--- src/rtl/spi_mem_ctrl.sv ---
// SPI mode-0 memory controller: turns single-word core requests into
// READ (0x03) / WRITE (0x02) transactions with a 24-bit address.
module spi_mem_ctrl #(
    parameter int unsigned HALF_PERIOD = 1
) (
    input  logic        clk,
    input  logic        rst_n,
    input  logic        req_valid,
    output logic        req_ready,
    input  logic        req_write,
    input  logic [23:0] req_addr,
    input  logic [1:0]  req_size,
    input  logic [31:0] req_wdata,
    output logic        resp_valid,
    output logic [31:0] resp_rdata,
    output logic        spi_cs_n,
    output logic        spi_sclk,
    output logic        spi_mosi,
    input  logic        spi_miso
);

    typedef enum logic [2:0] {IDLE, CMD, ADDR, DATA, DONE} state_t;

    localparam logic [7:0] HP_LAST = 8'(HALF_PERIOD - 1);

    state_t      state, state_d;
    logic [7:0]  div_cnt;
    logic [4:0]  bit_cnt;
    logic [63:0] tx;
    logic [31:0] rx;
    logic        write_q;
    logic [1:0]  size_q;

    logic        accept, active, tick, sclk_rise, sclk_fall, phase_end;
    logic [7:0]  cmd;
    logic [4:0]  data_last;
    logic [31:0] wdata_stream;
    logic [31:0] rdata_asm;

    always_comb begin
        accept       = req_valid && req_ready;
        active       = (state == CMD) || (state == ADDR) || (state == DATA);
        tick         = active && (div_cnt == HP_LAST);
        sclk_rise    = tick && !spi_sclk;
        sclk_fall    = tick && spi_sclk;
        phase_end    = sclk_fall && (bit_cnt == '0);
        cmd          = req_write ? 8'h02 : 8'h03;
        data_last    = (size_q == 2'd0) ? 5'd7 : (size_q == 2'd1) ? 5'd15 : 5'd31;
        // little-endian bytes, each sent MSB first from the top of the shifter
        wdata_stream = {req_wdata[7:0], req_wdata[15:8], req_wdata[23:16], req_wdata[31:24]};
        case (size_q)
            2'd0:    rdata_asm = {24'h0, rx[7:0]};
            2'd1:    rdata_asm = {16'h0, rx[7:0], rx[15:8]};
            default: rdata_asm = {rx[7:0], rx[15:8], rx[23:16], rx[31:24]};
        endcase
    end

    always_comb begin
        state_d = state;
        case (state)
            IDLE:    if (accept) state_d = CMD;
            CMD:     if (phase_end) state_d = ADDR;
            ADDR:    if (phase_end) state_d = DATA;
            DATA:    if (phase_end) state_d = DONE;
            DONE:    state_d = IDLE;
            default: state_d = IDLE;
        endcase
    end

    always_ff @(posedge clk or negedge rst_n) begin
        if (!rst_n) begin
            state      <= IDLE;
            req_ready  <= 1'b0;
            resp_valid <= 1'b0;
            resp_rdata <= '0;
            spi_cs_n   <= 1'b1;
            spi_sclk   <= 1'b0;
            spi_mosi   <= 1'b0;
            div_cnt    <= '0;
            bit_cnt    <= '0;
            tx         <= '0;
            rx         <= '0;
            write_q    <= 1'b0;
            size_q     <= '0;
        end else begin
            state      <= state_d;
            req_ready  <= (state_d == IDLE);
            resp_valid <= 1'b0;
            if (accept) begin
                spi_cs_n <= 1'b0;
                spi_sclk <= 1'b0;
                spi_mosi <= cmd[7];
                div_cnt  <= '0;
                bit_cnt  <= 5'd7;
                write_q  <= req_write;
                size_q   <= req_size;
                rx       <= '0;
                tx       <= {cmd, req_addr, req_write ? wdata_stream : 32'h0};
            end else if (active) begin
                div_cnt <= tick ? '0 : div_cnt + 8'd1;
                if (sclk_rise) begin
                    spi_sclk <= 1'b1;
                    if (state == DATA && !write_q)
                        rx <= {rx[30:0], spi_miso};
                end
                if (sclk_fall) begin
                    spi_sclk <= 1'b0;
                    if (state == DATA && bit_cnt == '0) begin
                        spi_cs_n   <= 1'b1;
                        spi_mosi   <= 1'b0;
                        resp_valid <= 1'b1;
                        if (!write_q)
                            resp_rdata <= rdata_asm;
                    end else begin
                        // mosi always mirrors tx[63]; read data bits are zero
                        tx       <= {tx[62:0], 1'b0};
                        spi_mosi <= tx[62];
                        if (bit_cnt != '0)
                            bit_cnt <= bit_cnt - 5'd1;
                        else
                            bit_cnt <= (state == CMD) ? 5'd23 : data_last;
                    end
                end
            end
        end
    end

endmodule

--- config.mk ---
export PLATFORM = ihp-sg13g2
export DESIGN_NAME = spi_mem_ctrl
export DESIGN_NICKNAME = d
export VERILOG_FILES = /design/src/rtl/spi_mem_ctrl.sv
export SDC_FILE = /design/constraint.sdc
export NUM_CORES = 1
export LEC_CHECK = 0
export ABC_AREA = 1
export BUFFER_PORTS_ARGS = -buffer_cell sg13g2_buf_1
export CORE_MARGIN = 20
export CORE_UTILIZATION = 55
export DETAILED_ROUTE_END_ITERATION = 8
export PLACE_DENSITY = 0.79
export SYNTH_ARGS = -nofsm -noshare
export SYNTH_HDL_FRONTEND = slang
export SYNTH_SLANG_ARGS = --single-unit
--- constraint.sdc ---
create_clock -name clk -period 4 [get_ports clk]
set_clock_uncertainty 0.05 [all_clocks]
set_input_delay 0.8 -clock clk [delete_from_list [all_inputs] [get_ports clk]]
set_output_delay 0.8 -clock clk [all_outputs]
set_load 0.05 [all_outputs]
[Word level (Yosys, flattened, before mapping)]
Cells that the tools add are included.
Storage, ports and cells
  output and inout port bits: 37
  input port bits: 63
  bits in registers: 151
  word-level logic and storage cells: 94
Cells by class
  $add $sub $neg: 2
  equality and inequality tests: 5
  bitwise gates (word level): 2
  mux-type cells: 43
  reduce and logical (&&, ||, !) cells: 29
Operators with widths (count)
  $mux W63: 4
  $mux W32: 5
  $pmux W32 S2: 1
  $mux W5: 8
  $mux W8: 3
  $mux W1: 17
  $mux W3: 4
  $pmux W3 S4: 1
  $reduce_bool A2 Y1: 5
  $reduce_and A3 Y1: 3
  $add A8 B1 Y8 const B: 1
  $logic_not A8 Y1: 1
  $logic_and A1 B1 Y1: 7
  $eq A3 B2 Y1 const B: 2
  $logic_not A3 Y1: 2
  $logic_not A5 Y1: 1
  $reduce_and A5 Y1: 1
  $reduce_bool A5 Y1: 1
  $sub A5 B1 Y5 const B: 1
  $reduce_and A2 Y1: 2
  $eq A3 B1 Y1 const B: 1
  $reduce_bool A3 Y1: 1
  $eq A2 B1 Y1 const B: 1
  $logic_not A1 Y1: 2
  4 further kinds: 6

[Logic depth before layout (Yosys ltp)]
Gate-level depths: netlist of the first run.
  depth after elaboration: 9
  depth in mapped cells: 11
  depth with buffers taken out: 9

[Worst setup path before layout of the first run]
OpenSTA, ideal clock, no wires.
  kind: input-to-reg
  start point: input req_valid
  end point: register tx[10]
  stages on the path: 8
  arrival time: 1.533 ns
  data required time: 3.822 ns
  setup time: 0.128 ns
  path slack: 2.289 ns
  path buffers: 2
  cells stage by stage: nand2_1 > buf_1 > inv_1 > nand2_1 > inv_1 > buf_1 > a22oi_1 > o21ai_1
Between the ends
  longest elaborated chain between the ends: 3
  elaborated cells between the ends (all ways): 6
  those cells by class: 1 x eq/ne; 1 x mux; 4 x reduce/logical
Ends and longest elaborated chain
  from (decl): RTL line 8  | input logic req_valid,
  $logic_and A1 B1 Y1 *: RTL line 41  | accept = req_valid && req_ready;
  $ne A2 B2 Y1 (no line) or $reduce_bool A2 Y1 (tied branches)
  $reduce_and A3 Y1 (no line)
  to (signal assigned): RTL line 98  | tx <= {cmd, req_addr, req_write ? wdata_stream : 32'h0};
  to (signal assigned): RTL line 116  | tx <= {tx[62:0], 1'b0};
  to (decl): RTL line 29  | logic [63:0] tx;
Every way passes the cells marked *; elsewhere a longest branch is shown, timed or not.
A chain may end at the register's enable or synchronous reset.

[Final worst setup path of the first run]
  start point: input req_valid
  end point: register resp_rdata[11]
Between the ends
  longest elaborated chain between the ends: 3
Ends and longest elaborated chain
  $logic_and A1 B1 Y1: RTL line 41
  $not A1 Y1 (no line)
  $reduce_and A5 Y1 (no line)
  to (signal assigned): RTL line 113  | resp_rdata <= rdata_asm;
  to (decl): RTL line 15  | output logic [31:0] resp_rdata,
Every way passes these cells.

==> impl_metrics.env, run 1 <==
export IMPL_track_usage_pct=8.33
export IMPL_final_cell_mix="nand2_1, buf_1, dfrbpq_1"
export IMPL_clock_path_buffers=3
export IMPL_ir_drop_uv=3860
export IMPL_coreArea_mm2=0.0226
export IMPL_crit_type="in2reg"
export IMPL_viasPerCell=5.91
export IMPL_drv_fanout=1
export IMPL_die_area_mm2=0.0374
export IMPL_hold_buffers=0
export IMPL_antenna_left=0
export IMPL_metal4_usage_pct=0.0481
export IMPL_grt_first_pass_wirelength_um=36500
export IMPL_critical_path_slowest_cell="nor3_1"
export IMPL_ys_ff_latch=151
export IMPL_cpPeakStageDelay_ns=0.45
export IMPL_grt_overflow=0
export IMPL_synth_seq_area_share_pct=57.2
export IMPL_path_cells="buf_1, nand2_1, buf_1, nand2_1, nor3_1, buf_1, buf_1, buf_1, nand2b_1, o21ai_1"
export IMPL_path_buf_inv=5
export IMPL_r2r_end="resp_rdata[11]$_DFFE_PN0P_"
export IMPL_cts_resized=0
export IMPL_final_nets=1041
export IMPL_num_vias=5822
export IMPL_firstDrtPassIters=4
export IMPL_worst_slew_pin_slew_ns=0.543
export IMPL_slew_headroom_pct=78.3
export IMPL_finalHoldViolCount=0
export IMPL_r2r_cells=12
export IMPL_die_y_um=193
export IMPL_rows=39
export IMPL_clkTransAtPathRegs_ns=0.03
export IMPL_rsz0062_at_grt="no"
export IMPL_startpoint_type="input pin"
export IMPL_worstPathRequired_ns=4.18
export IMPL_crit_start="req_valid"
export IMPL_ios=100
export IMPL_hold_class="reg2reg"
export IMPL_drc=0
export IMPL_groute_layer_metal2_usage_pct=20.7
export IMPL_drtIter0Drc=235
export IMPL_ff2ff_setup_slack_ns=1.87
export IMPL_synth_cell_types=27
export IMPL_cts_setup_buffers=0
export IMPL_cp_top_family="buffers and inverters"
export IMPL_setup_tns_ns=0
export IMPL_regArea_mm2=0.00740
export IMPL_num_antenna_cells=0
export IMPL_status="complete, but fails checks"
export IMPL_tritoncts="built"
export IMPL_grt_util_metal3_pct=13.4
export IMPL_fp_dieW_um=193
export IMPL_clock_sinks=151
export IMPL_cp_end_kind="register"
export IMPL_place_congestion=0.562
export IMPL_syn_num_nets=846
export IMPL_syn_area_mm2=0.0129
export IMPL_areaGrowthSynthToFinish_pct=17.5
export IMPL_drt_wl_total_um=22900
export IMPL_critPathCapture="resp_rdata[11]$_DFFE_PN0P_"
export IMPL_tap_cell_count=0
export IMPL_multiInputGateArea_mm2=0.00449
export IMPL_start_util_pct=57.3
export IMPL_final_common_cell="nand2_1"
export IMPL_grt_max_degree=17
export IMPL_finalCritPeriodShare_pct=55.1
export IMPL_root_buffer="buf_8"
export IMPL_pwr_density_cell_mw_per_mm2=245
export IMPL_period_minus_slack_ns=2.20
export IMPL_htreeDepth=5
export IMPL_crit_fanout=8
export IMPL_netlist_instances=783
export IMPL_final_core_util_pct=67.3
export IMPL_io_buffers=99
export IMPL_total_power_mw=3.73
export IMPL_drive_above_1_share_pct=5.79
export IMPL_insertion_delay_ns=0.37
export IMPL_max_cap_violations=0
export IMPL_yosys_warnings=1
export IMPL_crit_path_frequent_cell="buf_1"
export IMPL_max_freq_ghz=0.454
export IMPL_busiest_layer="Metal2"
export IMPL_syn_avg_cell_area_um2=16.5
export IMPL_setup_violations_final=0
export IMPL_grt_pass1_vias=5887
export IMPL_avgRoutedWirePerCell_um=23.2
export IMPL_p_leak_nw=561
export IMPL_dp_hpwl_um=16700
export IMPL_critPathArrivalTime_ns=2.38
export IMPL_final_max_slew_viol_count=0
export IMPL_antenna_found_initial=0
export IMPL_cts_buffers=49
export IMPL_cp_num_cells=10
export IMPL_rr_startpoint="state[0]$_DFF_PN0_"
export IMPL_fill_cells=1071
export IMPL_violations="fanout limit"
==> worst min path at each step <==
stage	cells after the start	from	endpoint	slack, ns
after floorplan	2	tx[56]$_DFFE_PN0P_	tx[56]$_DFFE_PN0P_	0.22
after global placement	2	tx[60]$_DFFE_PN0P_	tx[61]$_DFFE_PN0P_	0.22
after detailed placement	2	tx[14]$_DFFE_PN0P_	tx[14]$_DFFE_PN0P_	0.23
after CTS	2	tx[14]$_DFFE_PN0P_	tx[14]$_DFFE_PN0P_	0.24
after global routing	2	tx[58]$_DFFE_PN0P_	tx[59]$_DFFE_PN0P_	0.25
final	2	tx[60]$_DFFE_PN0P_	tx[61]$_DFFE_PN0P_	0.24
==> routing by layer <==
layer	wire (um)	up-vias
Metal1	-	3086
Metal2	11800	2605
Metal3	10400	131
Metal4	621	0
Metal5	0	-
==> cells by family (layout without fill, tap and decap cells) <==
| group | after synthesis | in the layout | synth area share, % |
|---|---|---|---|
| flip-flops | 151 | 151 | 57.2 |
| buffers and inverters | 113 | 315 | 8.14 |
| multiplexers | 8 | 8 | 1.12 |
| AND/OR/NAND/NOR | 351 | 351 | 21.6 |
| XOR/XNOR | 3 | 3 | 0.337 |
| AO/OA/AOI/OAI | 157 | 157 | 11.6 |
==> stage by stage <==
stage	instance area [um^2]	instances	setup WS [ns]	hold slack [ns]
finish	15200	985	1.80	0.241
CTS	15200	985	1.80	0.241
detailed placement	13600	927	1.45	0.234
global route	15200	985	1.60	0.254
floorplan	12900	783	2.29	0.217
global placement	13600	927	1.48	0.225
==> sequential cells by signal (all words and copies together) (netlist names), 2 cells and up <==
name	cells
rx	32
tx	63
div_cnt	8
size_q	2
resp_rdata	32
state	3
bit_cnt	5
==> power breakdown <==
part | switching [mW] | internal, mW
sequential | 0.000443 | 1.98
clock | 0.518 | 1.19
combinational | 0.0265 | 0.0131
==> cell type report <==
cell class	instances	area share (%)
clock inverter	9	0.322
timing repair buffer	191	9.12
clock buffer	49	9.90
multi-input combinational	519	29.5
inverter	66	2.46
sequential	151	48.7
==> worst register-to-register path: cells and delay by family (launching register included) <==
kind | cells | stage delay (ns)
simple gates | 6 | 0.87
compound gates | 1 | 0.05
buf+inv | 5 | 0.80
flops | 1 | 0.22
==> synthesized netlist by cell type <==
master    instances  area, um^2
nand4_1           3        32.7
nand2_2           2        21.8
nor2b_1          10        90.7
inv_8             1        18.1
buf_8             8         189
nand3b_1          1        12.7
buf_16            4         181
dfrbpq_1        151        7400
buf_2             6        54.4
nand2_1         205        1490
nor2_1           24         174
inv_2             1        7.26
xnor2_1           3        43.5
nand2b_1         48         435
a221oi_1          1        14.5
nor2_2            4        43.5
nand3_1          42         381
buf_1            23         167
a21oi_1          10        90.7
mux2_1            8         145
buf_4             6        87.1
a21o_1            1        12.7
nor3_1           11        99.8
inv_1            64         348
o21ai_1         105         953
a22oi_1          40         434
nor4_1            1        10.9
Power figures use the tool's default switching activity.
==> run 2, diff against run 1 <==
- clock period: 4 -> 2.1 ns (I/O delays scaled with it)
==> run 2 against run 1 <==
Die area unchanged. Design area is 1.1% higher. Sequential share of layout area fell by 0.51 points. First-iteration DRC count decreased by 11%. Critical path type is now reg2reg. The run still ends with fanout limit unresolved. Count of clock-buffer cells in the layout unchanged. Final cell count is 2.0% higher. Via count down 1.5%. Global-route usage is 0.13 points higher. Critical path depth is 1 higher. Register-to-register slack got worse by 1.5 ns. Flip-flop and latch count stayed put.
==> impl_metrics.env, run 2 (same netlist as run 1, synthesis figures left out) <==
export IMPL_cp_top_family="simple AND/OR/NAND/NOR gates"
export IMPL_dp_hpwl_um=17300
export IMPL_htreeDepth=5
export IMPL_path_cells="nor2_2, nand3_1, nor2_2, nand2_2, nand3_1, nand2_2, inv_8, buf_1, buf_1, nand2_1, nand3_1"
export IMPL_rows=39
export IMPL_period_minus_slack_ns=1.76
export IMPL_antenna_found_initial=0
export IMPL_max_cap_violations=0
export IMPL_die_y_um=193
export IMPL_finalCritPeriodShare_pct=83.6
export IMPL_clockPowerShare_pct=45.7
export IMPL_cts_resized=0
export IMPL_coreArea_mm2=0.0226
export IMPL_slew_headroom_pct=89.6
export IMPL_firstDrtPassIters=4
export IMPL_final_max_slew_viol_count=0
export IMPL_pwr_density_cell_mw_per_mm2=462
export IMPL_drive_above_1_share_pct=6.17
export IMPL_tap_cell_count=0
export IMPL_tritoncts="built"
export IMPL_clock_sinks=151
export IMPL_regMostFlops="tx"
export IMPL_reg_top3="tx (63), resp_rdata (32), rx (32)"
export IMPL_crit_type="reg2reg"
export IMPL_drtIter0Drc=209
export IMPL_num_vias=5737
export IMPL_drt_wl_total_um=23000
export IMPL_start_util_pct=57.3
export IMPL_ff2ff_setup_slack_ns=0.34
export IMPL_cpPeakStageDelay_ns=0.19
export IMPL_io_buffers=99
export IMPL_p_leak_nw=555
export IMPL_cts_setup_buffers=0
export IMPL_p_switching_mw=1.02
export IMPL_critical_path_slowest_cell="dfrbpq_1"
export IMPL_busiest_layer="Metal2"
export IMPL_placed_cell_area_mm2=0.0138
export IMPL_die_area_mm2=0.0374
export IMPL_viasPerCell=5.71
export IMPL_grt_max_degree=17
export IMPL_track_usage_pct=8.46
export IMPL_timing_hold_ws_ns=0.168
export IMPL_grt_overflow=0
export IMPL_crit_path_frequent_cell="nand3_1"
export IMPL_metal4_usage_pct=0
export IMPL_final_cell_mix="buf_1, nand2_1, dfrbpq_1"
export IMPL_startpoint_type="register"
export IMPL_hold_class="in2reg"
export IMPL_rsz0062_at_grt="no"
export IMPL_largest_reg_flops=63
export IMPL_final_area_mm2=0.0154
export IMPL_grt_util_metal3_pct=13.9
export IMPL_areaGrowthSynthToFinish_pct=18.7
export IMPL_final_nets=1061
export IMPL_power_share_sequential_pct=53.2
export IMPL_setup_violations_final=0
export IMPL_place_congestion=0.562
export IMPL_worstPathRequired_ns=2.29
export IMPL_insertion_delay_ns=0.37
export IMPL_status="complete, but fails checks"
export IMPL_final_core_util_pct=68.0
export IMPL_fp_dieW_um=193
export IMPL_hold_buffers=0
export IMPL_drc=0
export IMPL_cts_buffers=49
export IMPL_max_freq_ghz=0.570
export IMPL_num_antenna_cells=0
export IMPL_p_sw_share_pct=14.4
export IMPL_final_common_cell="buf_1"
export IMPL_grt_first_pass_wirelength_um=36800
export IMPL_groute_layer_metal2_usage_pct=20.7
export IMPL_p_comb_share_pct=1.1
export IMPL_ios=100
export IMPL_grt_pass1_vias=5904
export IMPL_p_int_mw=6.07
export IMPL_antenna_left=0
export IMPL_violations="fanout limit"
export IMPL_clkTransAtPathRegs_ns=0.02
export IMPL_avgRoutedWirePerCell_um=22.9
export IMPL_ir_drop_uv=6950
export IMPL_path_buf_inv=3
export IMPL_fill_cells=1042
export IMPL_finalHoldViolCount=0
export IMPL_worst_slew_pin_slew_ns=0.260
export IMPL_crit_fanout=7
export IMPL_critPathArrivalTime_ns=1.95
export IMPL_cp_end_kind="register"
export IMPL_setup_tns_ns=0
export IMPL_drv_fanout=1
export IMPL_clock_path_buffers=3
export IMPL_root_buffer="buf_8"
==> run 2: changes by cell type in the layout (fill, tap and decap cells not counted), sizes merged <==
cell,before,now
buf,240,260
==> run 2: worst paths after layout <==
path                                        startpoint                         end  cells past startpoint
worst max-delay path            bit_cnt[0]$_DFFE_PN0P_          tx[39]$_DFFE_PN0P_                     11
worst min-delay path                         req_valid      div_cnt[1]$_DFFE_PN0P_                      2
worst min register to register      tx[60]$_DFFE_PN0P_          tx[61]$_DFFE_PN0P_                      2
min in group asynchronous                        rst_n          rx[22]$_DFFE_PN0P_                      2
max in group asynchronous                        rst_n  resp_rdata[18]$_DFFE_PN0P_                      4
worst max register to register  bit_cnt[0]$_DFFE_PN0P_          tx[39]$_DFFE_PN0P_                     11
==> run 2: through the flow <==
stage          power, mW  cells  worst slack (ns)
2_1_floorplan       3.81    783             0.769
3_3_place_gp        3.88    946             0.424
3_5_place_dp        3.88    947             0.358
4_1_cts             7.12   1005             0.341
5_1_grt             7.26   1005             0.181
6_report            7.09   1005             0.345
==> run 2: cell type report <==
class                   count  area (um^2)  share of cell area (%)
repair buffers            211         1550                    10.1
multi-input cells         519         4490                    29.2
clock buffers              49         1500                    9.80
flip-flops and latches    151         7400                    48.2
inverters                  66          374                    2.43
clock inverters             9         49.0                   0.319
==> run 2: metal layers <==
| metal | routed length [um] | vias to the layer above | share of wire [%] |
|---|---|---|---|
| Metal5 | 0 | - | 0 |
| Metal4 | 601 | 0 | 2.6 |
| Metal3 | 10700 | 106 | 47 |
| Metal2 | 11700 | 2510 | 51 |
| Metal1 | - | 3121 | - |
==> run 2: power by group through the flow <==
stage | Clock [mW] | Sequential [mW] | Combinational (mW)
6_report | 3.24 | 3.77 | 0.0791
3_3_place_gp | 0 | 3.80 | 0.0789
5_1_grt | 3.40 | 3.77 | 0.0880
2_1_floorplan | 0 | 3.80 | 0.00186
4_1_cts | 3.26 | 3.77 | 0.0805
3_5_place_dp | 0 | 3.80 | 0.0800
